--- src/rtl/hazard_pkg.sv ---
// Shared types and defaults for the pipeline stall/flush sequencer.
package hazard_pkg;

    localparam int HAZ_REG_ADDR_W = 5;
    localparam int HAZ_CNT_W      = 32;

    typedef enum logic {
        RUN     = 1'b0,
        DISCARD = 1'b1
    } hazard_state_e;

    typedef struct packed {
        logic pc_stall;
        logic if_id_stall;
        logic if_id_flush;
        logic id_ex_stall;
        logic id_ex_flush;
        logic ex_mem_stall;
        logic mem_wb_stall;
    } pipe_ctrl_t;

endpackage

--- src/rtl/hazard_perf_cnt.sv ---
// Free-running event counter; clear wins over a same-cycle increment.
module hazard_perf_cnt #(
    parameter int CNT_W = 32
) (
    input  logic             ACLK,
    input  logic             ARESETn,
    input  logic             inc,
    input  logic             clr,
    output logic [CNT_W-1:0] count
);

    logic [CNT_W-1:0] count_q;
    logic [CNT_W-1:0] count_d;

    always_comb begin
        count_d = count_q;
        if (clr) begin
            count_d = '0;
        end else if (inc) begin
            count_d = count_q + 1'b1;
        end
    end

    always_ff @(posedge ACLK or negedge ARESETn) begin
        if (!ARESETn) begin
            count_q <= '0;
        end else begin
            count_q <= count_d;
        end
    end

    assign count = count_q;

endmodule

--- src/rtl/pipeline_hazard_ctrl.sv ---
// Stall/flush sequencer for the 5-stage pipeline: load-use, redirects,
// fetch and data-memory waits, plus hazard performance counters.
module pipeline_hazard_ctrl
    import hazard_pkg::*;
#(
    parameter int REG_ADDR_W = HAZ_REG_ADDR_W,
    parameter int CNT_W      = HAZ_CNT_W
) (
    input  logic                  ACLK,
    input  logic                  ARESETn,
    input  logic [REG_ADDR_W-1:0] id_rs1_addr,
    input  logic [REG_ADDR_W-1:0] id_rs2_addr,
    input  logic                  id_rs1_used,
    input  logic                  id_rs2_used,
    input  logic [REG_ADDR_W-1:0] ex_rd_addr,
    input  logic                  ex_mem_read,
    input  logic                  ex_redirect,
    input  logic                  im_busy,
    input  logic                  dm_busy,
    input  logic                  perf_clr,
    output logic                  pc_stall,
    output logic                  if_id_stall,
    output logic                  if_id_flush,
    output logic                  id_ex_stall,
    output logic                  id_ex_flush,
    output logic                  ex_mem_stall,
    output logic                  mem_wb_stall,
    output logic [CNT_W-1:0]      stall_cycles,
    output logic [CNT_W-1:0]      redirect_cnt,
    output logic [CNT_W-1:0]      load_use_cnt
);

    hazard_state_e state_q;
    hazard_state_e state_d;
    pipe_ctrl_t    ctrl;
    logic          load_use;
    logic          redirect_inc;
    logic          load_use_inc;

    assign load_use = ex_mem_read && (ex_rd_addr != '0) &&
                      ((id_rs1_used && (id_rs1_addr == ex_rd_addr)) ||
                       (id_rs2_used && (id_rs2_addr == ex_rd_addr)));

    always_comb begin
        ctrl         = '0;
        state_d      = state_q;
        redirect_inc = 1'b0;
        load_use_inc = 1'b0;
        if (dm_busy) begin
            // Freeze everything; a pending redirect stays in EX and re-presents.
            ctrl.pc_stall     = 1'b1;
            ctrl.if_id_stall  = 1'b1;
            ctrl.id_ex_stall  = 1'b1;
            ctrl.ex_mem_stall = 1'b1;
            ctrl.mem_wb_stall = 1'b1;
        end else if (ex_redirect) begin
            ctrl.if_id_flush = 1'b1;
            ctrl.id_ex_flush = 1'b1;
            redirect_inc     = 1'b1;
            state_d          = im_busy ? DISCARD : RUN;
        end else if (state_q == DISCARD) begin
            // Wrong-path fetch still outstanding; kill its word when it lands.
            ctrl.if_id_flush = 1'b1;
            ctrl.pc_stall    = im_busy;
            if (!im_busy) begin
                state_d = RUN;
            end
        end else if (load_use) begin
            ctrl.pc_stall    = 1'b1;
            ctrl.if_id_stall = 1'b1;
            ctrl.id_ex_flush = 1'b1;
            load_use_inc     = 1'b1;
        end else if (im_busy) begin
            ctrl.pc_stall    = 1'b1;
            ctrl.if_id_flush = 1'b1;
        end
    end

    always_ff @(posedge ACLK or negedge ARESETn) begin
        if (!ARESETn) begin
            state_q <= RUN;
        end else begin
            state_q <= state_d;
        end
    end

    assign pc_stall     = ctrl.pc_stall;
    assign if_id_stall  = ctrl.if_id_stall;
    assign if_id_flush  = ctrl.if_id_flush;
    assign id_ex_stall  = ctrl.id_ex_stall;
    assign id_ex_flush  = ctrl.id_ex_flush;
    assign ex_mem_stall = ctrl.ex_mem_stall;
    assign mem_wb_stall = ctrl.mem_wb_stall;

    hazard_perf_cnt #(.CNT_W(CNT_W)) u_stall_cnt (
        .ACLK    (ACLK),
        .ARESETn (ARESETn),
        .inc     (ctrl.pc_stall),
        .clr     (perf_clr),
        .count   (stall_cycles)
    );

    hazard_perf_cnt #(.CNT_W(CNT_W)) u_redirect_cnt (
        .ACLK    (ACLK),
        .ARESETn (ARESETn),
        .inc     (redirect_inc),
        .clr     (perf_clr),
        .count   (redirect_cnt)
    );

    hazard_perf_cnt #(.CNT_W(CNT_W)) u_load_use_cnt (
        .ACLK    (ACLK),
        .ARESETn (ARESETn),
        .inc     (load_use_inc),
        .clr     (perf_clr),
        .count   (load_use_cnt)
    );

endmodule
--- config.mk ---
export PLATFORM = asap7
export DESIGN_NAME = pipeline_hazard_ctrl
export DESIGN_NICKNAME = d
export VERILOG_FILES = /design/src/rtl/hazard_pkg.sv /design/src/rtl/hazard_perf_cnt.sv /design/src/rtl/pipeline_hazard_ctrl.sv
export SDC_FILE = /design/constraint.sdc
export NUM_CORES = 1
export LEC_CHECK = 0
export BUFFER_PORTS_ARGS = -buffer_cell BUFx2_ASAP7_75t_R
export CELL_PAD_IN_SITES_DETAIL_PLACEMENT = 0
export CELL_PAD_IN_SITES_GLOBAL_PLACEMENT = 1
export CORE_AREA = 2.5 2.5 19.5 19.7
export CORNER = TC
export DETAILED_ROUTE_END_ITERATION = 8
export DIE_AREA = 0 0 22 22.2
export GPL_ROUTABILITY_DRIVEN = 0
export PLACE_DENSITY_LB_ADDON = 0.1
export SYNTH_ARGS = -nofsm -noshare
export SYNTH_HDL_FRONTEND = slang
export SYNTH_SLANG_ARGS = --single-unit
--- constraint.sdc ---
# times in ps, capacitances in fF
create_clock -name ACLK -period 550 [get_ports ACLK]
set_clock_uncertainty 5 [all_clocks]
set_input_delay 55 -clock ACLK [delete_from_list [all_inputs] [get_ports ACLK]]
set_output_delay 55 -clock ACLK [all_outputs]
set_load 0.5 [all_outputs]
## Word-level counts from Yosys, hierarchy flattened

Cells that the tools add are included.

| word-level totals | value |
|---|---|
| input port bits | 24 |
| bits in registers | 97 |

| cells by class | value |
|---|---|
| $add $sub $neg | 3 |
| eq/ne operators | 2 |
| multiplexer cells | 27 |
| reduce and logical (&&, ||, !) cells | 9 |

Operators with widths:

| operator | number |
|---|---|
| $mux W32 | 6 |
| $add A32 B1 Y32 const B | 3 |
| $mux W1 | 18 |
| $eq A5 B5 Y1 | 2 |
| $mux W2 | 3 |
| $reduce_bool A2 Y1 | 3 |
| $reduce_bool A5 Y1 | 1 |
| $logic_and A1 B1 Y1 | 4 |
| $logic_or A1 B1 Y1 | 1 |

## Logic depth before layout (Yosys ltp)

Gate-level depths: netlist of run 1.

| depth | value |
|---|---|
| depth in word-level cells | 10 |
| mapped depth | 10 |
| mapped depth without buffers | 7 |

## Hierarchy

A second synthesis of run 1 with hierarchy kept.

| second synthesis, totals | value |
|---|---|
| cell total of the unflattened synthesis | 611 |
| area total of the unflattened synthesis | 85.570 µm² |

By module, submodules not included:

| module | seq. area each (µm²) | times used | area an instance (µm²) | cells each |
|---|---|---|---|---|
| hazard_perf_cnt | 12.131 | 3 | 27.060 | 191 |
| pipeline_hazard_ctrl | 0.379 | 1 | 4.389 | 38 |

## Worst setup path before layout of run 1

No wires, ideal clock.

| timing | value |
|---|---|
| path type | flip-flop to flip-flop |
| start point | reg u_load_use_cnt.count_q[3], in the netlist u_load_use_cnt.count[3] |
| end point | reg u_load_use_cnt.count_q[31], in the netlist u_load_use_cnt.count[31] |
| arrival time | 363.0 ps |
| setup time | 28.5 ps |
| path slack | 153.5 ps |
| buffers on the path | 2 |
| stages on the path, launching flop included | 9 |
| cell sequence | DFFASRHQNx1 > OR5x1 > OR5x1 > BUFx3 > OR3x1 > BUFx6f > OR5x1 > OR3x1 > AOI21x1 |

| between the ends | value |
|---|---|
| cells in the longest elaborated chain, start to end | 3 |

RTL lines:

| element | line | RTL |
|---|---|---|
| from (decl) | hazard_perf_cnt.sv:12 | `logic [CNT_W-1:0] count_q;` |
| from (signal assigned) | hazard_perf_cnt.sv:28 | `count_q <= count_d;` |
| $add A32 B1 Y32 | hazard_perf_cnt.sv:20 | `count_d = count_q + 1'b1;` |
| $mux W32 | hazard_perf_cnt.sv:19 | `end else if (inc) begin` |
| $mux W32 | hazard_perf_cnt.sv:17 | `if (clr) begin` |

Every way passes these cells. The select of a mux whose other input is x is not followed.
A chain may end at the register's enable or synchronous reset.

## Worst setup path after layout of run 1

| timing | value |
|---|---|
| start point | reg u_stall_cnt.count_q[2], in the netlist u_stall_cnt.count[2] |
| end point | reg u_stall_cnt.count_q[31], in the netlist u_stall_cnt.count[31] |

| between the ends | value |
|---|---|
| cells in the longest elaborated chain, start to end | 3 |

RTL lines:

| element | line |
|---|---|
| from (decl) | hazard_perf_cnt.sv:12 |
| from (signal assigned) | hazard_perf_cnt.sv:28 |
| $add A32 B1 Y32 | hazard_perf_cnt.sv:20 |
| $mux W32 | hazard_perf_cnt.sv:19 |
| $mux W32 | hazard_perf_cnt.sv:17 |

Every way passes these cells. The select of a mux whose other input is x is not followed.

==> metrics, run 1 <==
status=completed; Top Layer Used=M5; # diodes=0; Final setup viols=0; Port Buf Inserts=126; CTS root buffer=BUFx4; Rel. slew slack=0.324; Max-Cap Viols=0; worst-margin pin slew=216 ps; Vias/cell=6.63; adder-cell share of the synthesized area=0; largest net degree at the start of global routing=55; fin crit share=0.803; area delta synth->final=19.5%; row cnt=62; Die Y=22.2 um; crit end category=register; vias in the first global route=6003; Seq/Total Area, Yosys=0.432; maximum clock path buffer count=2; most common cell after layout, fill and taps aside=BUFx2; Mapped Cells=630; Starting Density=0.300; fraction of the mapped netlist area in compound gates=0.149; Clock Latency Late Sink=68 ps; area of the mapped netlist=85.1 um2; Final HPWL DP=1650 um; most frequent cells in the layout=BUFx2 (127), INVx1 (103), DFFASRHQNx1 (97), TIEHIx1 (97), OR3x1 (58); worst-case vdd ir drop=0.771 mV; Die ar.=488 um2; final core occ=0.358; FMAX=between 2 and 2.5 GHz; share of layout cells above drive strength 1=0.318; required time of the critical path=591 ps; Worst Path Max Fanout=13; DRT iter0 DRCs=~120; final setup margin=108 ps; data arrival time of the worst path=approximately 480 ps; worst hold path type=in2async; dpl ws=114 ps; routed wire length=2220 um; CP startpoint kind=register; routed via count=around 6400; total core area=284 um2; YS warnings=1; H-tree levels=3; nets@finish=between 800 and 900; Wirelength per Cell=2.31 um; CP Class=reg2reg; RSZ-0062 raised after global routing=false; leakage power total=77.9 nW; synthesized flop and latch total=between 90 and 100; filler cell count=1478; Top Ports=127; Final Max Slew Viols=0; post-route ant nets=0; Clock transition at path regs=32 ps; TritonCTS buffer count=9; synth unique cells=28; xor/xnor cell area share of the yosys netlist=0.0679; die width=22 um; Pre-Repair DR Iteration Count=4; GR Overflow Total=0; syn_area_per_cell=between 0.1 and 0.15 um2; power per standard cell area=2720 nW/um2; M3 WL post-DR=1010 um; M4 Wirelength=183 um; M2 WL=920 um; final-report hold violation count=0; simple-gate area share of the yosys netlist=0.263; global-route wire length before repair=approximately 3400 um; Final min period=442 ps; Tot GR Track Use=0.0544; DRC Markers=0; clock sink count=97; largest family of logic cells by synthesized area=simple AND/OR/NAND/NOR gates; CTS tree=done; setup TNS=0 ps
-- worst paths after layout --
| kind | depth (start not counted) | start | endpoint | slack (ps) |
|---|---|---|---|---|
| max in group asynchronous | 3 | ARESETn | u_stall_cnt.count[31]$_DFFE_PN0P_ | 402 |
| hold / removal | 2 | ARESETn | u_redirect_cnt.count[10]$_DFFE_PN0P_ | 6 |
| setup reg to reg | 6 | u_stall_cnt.count[2]$_DFFE_PN0P_ | u_stall_cnt.count[31]$_DFFE_PN0P_ | 108 |
| hold reg to reg | 1 | u_stall_cnt.count[30]$_DFFE_PN0P_ | u_stall_cnt.count[30]$_DFFE_PN0P_ | 55 |
| min in group ACLK | 2 | im_busy | state_q$_DFFE_PN0N_ | 7 |
| setup / recovery | 6 | u_stall_cnt.count[2]$_DFFE_PN0P_ | u_stall_cnt.count[31]$_DFFE_PN0P_ | 108 |
-- worst max-delay path, stage by stage, from the launching register on --
cell and delay (ps):
DFFASRHQNx1 77, OR4x1 74, OR4x1 87, OR3x1 63, OR5x1 62, OR3x1 35, AOI21x1 13
-- metal layers --
layer  GRT usage  vias up
M1             -     2429
M2         0.122     3551
M3         0.103      302
M4        0.0213       85
M5        0.0201        0
M6             0        0
M7             0        -
-- state kept, by name (all words and copies together), names as in the netlist --
signal and count:
u_load_use_cnt.count 32, u_redirect_cnt.count 32, u_stall_cnt.count 32, state_q 1
-- power by group --
| group | internal, W | switching [W] |
|---|---|---|
| clock | 0.0000551 | 0.0000731 |
| combinational | 0.0000108 | 0.0000227 |
| sequential | 0.000114 | 0.00000124 |
| total | 0.000180 | 0.0000971 |
-- kinds of logic (layout without fill, tap and decap cells) --
| group | Yosys count | after routing |
|---|---|---|
| AOI/OAI and AO/OA | 115 | 115 |
| other | 1 | 97 |
| buffers and inverters | 143 | 253 |
| xor gates and xnor gates | 36 | 36 |
| and+or+nand+nor | 238 | 238 |
| DFF | 97 | 97 |
-- cells in the mapped netlist, drive strengths merged --
cell	count	area [um2]
OA21	33	3.37
OR3	58	5.07
BUF	38	2.86
NAND3	1	0.160
AOI221	1	0.204
AOI21	28	3.27
OR4	40	4.08
DFFASRHQN	97	36.8
NOR3	4	0.642
AND3	40	3.50
INV	105	4.61
AO21	17	1.49
OR5	14	1.63
OAI21	28	3.27
AND5	4	0.467
XNOR2	36	5.77
AOI211	2	0.350
TIEHI	1	0.0437
AND2	30	2.62
NAND2	11	0.962
NOR2	18	1.57
OR2	12	1.05
AO32	1	0.117
AND4	6	0.612
OA211	5	0.583
-- through the flow --
stage               cell area [um2]  instances  hold slack, ps  power (W)
floorplan                      89.3        726            28.8   0.000142
global placement               99.7        943            57.5   0.000153
detailed placement             99.7        943            56.9   0.000153
CTS                             102        959            4.05   0.000281
global route                    102        960            2.51   0.000289
finish                          102        960            5.93   0.000277
-- what timing repair did --
action / CTS / global route
hold endpoints to repair: 0 / 5
setup buffers: 0 / 0
hold buffers: 0 / 1
gates resized for setup: 0 / 0
-- layout make-up --
type / instances / area [um2] / share of cell area
clock inverters: 3 / 0.248 / 0.00244
inverters: 105 / 4.62 / 0.0455
flip-flops and latches: 97 / 36.8 / 0.362
multi-input cells: 389 / 40.8 / 0.401
clock buffers: 13 / 1.57 / 0.0155
tie cells: 97 / 4.24 / 0.0417
well taps: 124 / 3.62 / 0.0356
repair buffers: 132 / 9.77 / 0.0961
Power figures use the tool's default switching activity.
==> run 2: changes to the inputs <==
==> constraint.sdc (replaced) <==
# times in ps, capacitances in fF
create_clock -name ACLK -period 410 [get_ports ACLK]
set_clock_uncertainty 5 [all_clocks]
set_input_delay 41 -clock ACLK [delete_from_list [all_inputs] [get_ports ACLK]]
set_output_delay 41 -clock ACLK [all_outputs]
set_load 0.5 [all_outputs]
==> metrics, run 2 (same netlist as run 1, synthesis figures left out) <==
RSZ-0062 raised after global routing=false (unchanged); area of the multi-input gates=40.8 um2 (unchanged); total core area=284 um2 (unchanged); Max-Cap Viols=0 (unchanged); leakage power total=81.4 nW (was 77.9 nW); data arrival time of the worst path=430 ps (was 483 ps); worst hold path type=in2reg (was in2async); crit path to=u_stall_cnt.count[31]$_DFFE_PN0P_ (unchanged); Post-CTS Setup Repair Bufs=0 (unchanged); Tot GR Track Use=0.0555 (was 0.0544); WHS=6.13 ps (was 5.93 ps); r2r startpoint=u_stall_cnt.count[6]$_DFFE_PN0P_ (was u_stall_cnt.count[2]$_DFFE_PN0P_); global-route wire length before repair=3440 um (was 3380 um); Pre-Repair DR Iteration Count=4 (unchanged); Final setup viols=0 (unchanged); die width=22 um (unchanged); CP Class=reg2reg (unchanged); DRT iter0 DRCs=118 (was 124); max incr delay on CP=75 ps (was 87 ps); required time of the critical path=452 ps (was 591 ps); status=completed (unchanged); Die ar.=488 um2 (unchanged); crit-path cells=OR4x1 > OR4x1 > OR3x1 > OR5x1 > OR3x1 > AOI21x1 (unchanged); Worst Path Max Fanout=8 (was 13); Clock transition at path regs=27 ps (was 32 ps); Starting Density=0.300 (unchanged); CTS root buffer=BUFx4 (unchanged); worst-case vdd ir drop=1.43 mV (was 0.771 mV); R2R Path End=u_stall_cnt.count[31]$_DFFE_PN0P_ (unchanged); Port Buf Inserts=126 (unchanged); H-tree levels=3 (unchanged); FMAX=2.57 GHz (was 2.26 GHz); Crit-path slowest cell=DFFASRHQNx1 (was OR4x1); Register Area=36.8 um2 (unchanged); Final Max Slew Viols=0 (unchanged); Worst Reg-to-Reg Cells=6 (unchanged); r2r setup slk=21 ps (was 108 ps); clock sink count=97 (unchanged); Wirelength per Cell=2.31 um (about the same); Final min period=389 ps (was 442 ps); share of layout cells above drive strength 1=0.332 (was 0.318); Critical Path Start=u_stall_cnt.count[6]$_DFFE_PN0P_ (was u_stall_cnt.count[2]$_DFFE_PN0P_); vias in the first global route=6218 (was 6003); GR Overflow Total=0 (unchanged); DRC Markers=0 (unchanged); post-route ant nets=0 (unchanged); Clock Latency Late Sink=68 ps (about the same); area delta synth->final=21.3% (was 19.5%); final-report hold violation count=0 (unchanged); # diodes=0 (unchanged); nets@finish=873 (was 855); Die Y=22.2 um (unchanged); most common cell after layout, fill and taps aside=BUFx2 (unchanged); CTS tree=done (unchanged); TritonCTS buffer count=9 (unchanged); crit end category=register (unchanged); routed via count=6520 (was 6367); most frequent cells in the layout=BUFx2 (131), INVx1 (103), DFFASRHQNx1 (97), TIEHIx1 (97), OR3x1 (58) (was BUFx2 (127), INVx1 (103), DFFASRHQNx1 (97), TIEHIx1 (97), OR3x1 (58)); power per standard cell area=3490 nW/um2 (was 2720 nW/um2); Vias/cell=6.67 (was 6.63); Rel. slew slack=0.385 (was 0.324); Top Ports=127 (unchanged); maximum clock path buffer count=2 (unchanged); routed wire length=2260 um (was 2220 um); Final HPWL DP=1670 um (was 1650 um); CP startpoint kind=register (unchanged); fin crit share=0.948 (was 0.803); worst-margin pin slew=197 ps (was 216 ps); filler cell count=1498 (was 1478); row cnt=62 (unchanged); largest net degree at the start of global routing=89 (was 55); post-CTS sizing=0 (unchanged); setup TNS=0 ps (unchanged)
==> run 2: layer usage <==
metal  up-vias  global-route usage  wire length (um)
M1        2464                   -                 -
M2        3681               0.120               900
M3         286               0.107              1040
M4          89              0.0251               190
M5           0              0.0195               122
M6           0                   0                 0
M7           -                   0                 0
==> run 2: layout make-up <==
class,instances,area share
Clock buffer,13,0.0140
Clock inverter,2,0.00141
Inverter,105,0.0448
Multi-Input combinational cell,389,0.395
Sequential cell,97,0.356
Tap cell,124,0.0350
Tie cell,97,0.0411
Timing Repair Buffer,150,0.112
==> run 2: worst min path at each step <==
stage | from | end | slack, ps | cells past startpoint
final | ex_redirect | u_redirect_cnt.count[0]$_DFFE_PN0P_ | 6 | 3
after global routing | ex_redirect | u_redirect_cnt.count[0]$_DFFE_PN0P_ | 2 | 3
after floorplan | ARESETn | state_q$_DFFE_PN0N_ | 15 | 0
after CTS | ex_redirect | u_redirect_cnt.count[0]$_DFFE_PN0P_ | 2 | 3
after global placement | ARESETn | u_redirect_cnt.count[9]$_DFFE_PN0P_ | 35 | 1
after detailed placement | ARESETn | u_redirect_cnt.count[10]$_DFFE_PN0P_ | 35 | 1
==> run 2: worst max-delay path: cells and delay by family, from the launching register on <==
family	cells	cell delay (ps)
AND/OR/NAND/NOR	5	275
flip-flops	1	75
AO/OA/AOI/OAI	1	12
==> run 2: report_power, final <==
part           leakage, nW  internal, W  switching (W)  total (W)
Clock                 1.91    0.0000649      0.0000944   0.000159
Sequential            13.7     0.000153     0.00000161   0.000154
Combinational         65.8    0.0000156      0.0000310  0.0000466
==> run 2: repair_timing <==
| item | 4_1_cts | 5_1_grt |
|---|---|---|
| endpoints found under the hold margin | 10 | 0 |
| hold buffers | 4 | 0 |
| endpoints found under the setup margin | 0 | 0 |
==> run 2: through the flow <==
step / utilization / power (W) / setup WS (ps) / std cells / instance area (um2)
2_1_floorplan: - / 0.000190 / 13.5 / 726 / 89.3
3_3_place_gp: 0.357 / 0.000206 / 27.0 / 958 / 101
3_5_place_dp: 0.357 / 0.000206 / 24.0 / 958 / 101
4_1_cts: 0.363 / 0.000365 / 22.7 / 977 / 103
5_1_grt: 0.363 / 0.000376 / 10.2 / 977 / 103
6_report: 0.363 / 0.000360 / 21.4 / 977 / 103
==> run 3: changes to the inputs <==
--- a/config.mk
+++ b/config.mk
@@ -6,14 +6,12 @@
 export NUM_CORES = 1
 export LEC_CHECK = 0
 export BUFFER_PORTS_ARGS = -buffer_cell BUFx2_ASAP7_75t_R
-export CELL_PAD_IN_SITES_DETAIL_PLACEMENT = 0
-export CELL_PAD_IN_SITES_GLOBAL_PLACEMENT = 1
 export CORE_AREA = 2.5 2.5 19.5 19.7
 export CORNER = TC
 export DETAILED_ROUTE_END_ITERATION = 8
 export DIE_AREA = 0 0 22 22.2
 export GPL_ROUTABILITY_DRIVEN = 0
-export PLACE_DENSITY_LB_ADDON = 0.1
+export PLACE_DENSITY = 0.55
 export SYNTH_ARGS = -nofsm -noshare
 export SYNTH_HDL_FRONTEND = slang
 export SYNTH_SLANG_ARGS = --single-unit
==> metrics, run 3 (same netlist as run 1, synthesis figures left out) <==
r2r startpoint=u_stall_cnt.count[13]$_DFFE_PN0P_ (was u_stall_cnt.count[6]$_DFFE_PN0P_); Post-CTS Setup Repair Bufs=0 (unchanged); switching power=0.000137 W (was 0.000127 W); Vias/cell=6.58 (was 6.67); leakage power total=81.3 nW (was 81.4 nW); CP Class=reg2reg (unchanged); Worst Path Max Fanout=8 (unchanged); maximum clock path buffer count=2 (unchanged); fin crit share=0.926 (was 0.948); CP startpoint kind=register (unchanged); row cnt=62 (unchanged); r2r setup slk=30 ps (was 21 ps); CTS tree=done (unchanged); crit end category=register (unchanged); status=completed (unchanged); R2R Path End=u_stall_cnt.count[31]$_DFFE_PN0P_ (unchanged); Wirelength per Cell=2.24 um (was 2.31 um); dpl ws=33.6 ps (was 24.0 ps); Pre-Repair DR Iteration Count=3 (was 4); Max-Cap Viols=0 (unchanged); global-route wire length before repair=3270 um (was 3440 um); Final min period=380 ps (was 389 ps); routed via count=6452 (was 6520); post-CTS sizing=0 (unchanged); Worst Reg-to-Reg Cells=6 (unchanged); Post-CTS Hold Buffers=4 (unchanged); largest net degree at the start of global routing=81 (was 89); Final Max Slew Viols=0 (unchanged); Die Y=22.2 um (unchanged); routed wire length=2190 um (was 2260 um); clock sink count=97 (unchanged); Critical Path Start=u_stall_cnt.count[13]$_DFFE_PN0P_ (was u_stall_cnt.count[6]$_DFFE_PN0P_); GR Overflow Total=0 (unchanged); power per standard cell area=3490 nW/um2 (about the same); vias in the first global route=5726 (was 6218); nets@finish=876 (was 873); Sw Ratio=0.378 (was 0.353); worst hold path type=in2async (was in2reg); most frequent cells in the layout=BUFx2 (129), INVx1 (103), DFFASRHQNx1 (97), TIEHIx1 (97), OR3x1 (58) (was BUFx2 (131), INVx1 (103), DFFASRHQNx1 (97), TIEHIx1 (97), OR3x1 (58)); worst-margin pin slew=152 ps (was 197 ps); final-report hold violation count=0 (unchanged); WHS=1.26 ps (was 6.13 ps); die width=22 um (unchanged); post-route ant nets=0 (unchanged); Total Power=0.000362 W (was 0.000360 W); Gate power share=0.130 (was 0.129); worst-case vdd ir drop=1.05 mV (was 1.43 mV); RSZ-0062 raised after global routing=false (unchanged); Die ar.=488 um2 (unchanged); clock share of power=0.444 (was 0.442); share of layout cells above drive strength 1=0.334 (was 0.332); TritonCTS buffer count=9 (unchanged); total core area=284 um2 (unchanged); Rel. slew slack=0.524 (was 0.385); DRT iter0 DRCs=85 (was 118); Clock Latency Late Sink=69 ps (was 68 ps); setup TNS=0 ps (unchanged); Seq pwr share=0.426 (was 0.428); crit path to=u_stall_cnt.count[31]$_DFFE_PN0P_ (unchanged); final setup margin=30.3 ps (was 21.4 ps); DRC Markers=0 (unchanged); FMAX=2.63 GHz (was 2.57 GHz); Clock transition at path regs=33 ps (was 27 ps); Starting Density=0.300 (unchanged); # diodes=0 (unchanged); H-tree levels=3 (unchanged); Final setup viols=0 (unchanged); data arrival time of the worst path=424 ps (was 430 ps); required time of the critical path=454 ps (was 452 ps); Cell Int Power=0.000225 W (was 0.000233 W); Final HPWL DP=1670 um (about the same); Tot GR Track Use=0.0535 (was 0.0555); most common cell after layout, fill and taps aside=BUFx2 (unchanged); area delta synth->final=21.8% (was 21.3%); Port Buf Inserts=126 (unchanged); CTS root buffer=BUFx4 (unchanged); Top Ports=127 (unchanged)
## run 3: changes by cell type in the layout (fill, tap and decap cells not counted)
cell / previous run / this run
BUFx10: 2 / 1
BUFx2: 131 / 129
BUFx3: 17 / 22
CKINVDCx5p33: 0 / 2
BUFx8: 1 / 0
BUFx6f: 3 / 2
INVx3: 2 / 3
## run 3: stage by stage
step / utilization / std cells / instance area, um2
finish: 0.365 / 980 / 104
global route: 0.365 / 980 / 104
CTS: 0.365 / 980 / 104
detailed placement: 0.357 / 961 / 101
global placement: 0.357 / 961 / 101
floorplan: - / 726 / 89.3
## run 3: final cells by class
cell class,count,area (um2)
inverters,105,4.62
tie cells,97,4.24
clock inverters,5,0.860
flip-flops and latches,97,36.8
repair buffers,153,11.6
clock buffers,10,1.12
fillers,1480,180
multi-input cells,389,40.8
well taps,124,3.62
## run 3: how the worst min path moves through the flow
| stage | end | slack, ps |
|---|---|---|
| after floorplan | state_q$_DFFE_PN0N_ | 15 |
| after global placement | u_redirect_cnt.count[27]$_DFFE_PN0P_ | 42 |
| after detailed placement | u_redirect_cnt.count[25]$_DFFE_PN0P_ | 42 |
| after CTS | state_q$_DFFE_PN0N_ | 1 |
| after global routing | u_redirect_cnt.count[27]$_DFFE_PN0P_ | 0.1 |
| final | u_redirect_cnt.count[30]$_DFFE_PN0P_ | 1 |
## run 3: critical path: stages (launching register included)
cell and delay (ps):
DFFASRHQNx1 77, OR4x1 51, OR4x1 62, OR3x1 53, OR5x1 62, OR3x1 35, AOI21x1 13
## run 3: layer usage
| metal | GRT usage | vias up | wire length [um] |
|---|---|---|---|
| M1 | - | 2470 | - |
| M3 | 0.105 | 289 | 1040 |
| M5 | 0.0219 | 0 | 119 |
| M2 | 0.111 | 3604 | 833 |
| M7 | 0 | - | 0 |
| M6 | 0 | 0 | 0 |
| M4 | 0.0229 | 89 | 194 |
## run 3: power groups by stage
stage               clock [W]  sequential (W)  combinational [W]
finish               0.000161        0.000154          0.0000470
global route         0.000172        0.000154          0.0000505
CTS                  0.000165        0.000154          0.0000478
detailed placement          0        0.000160          0.0000469
global placement            0        0.000160          0.0000470
floorplan                   0        0.000160          0.0000304
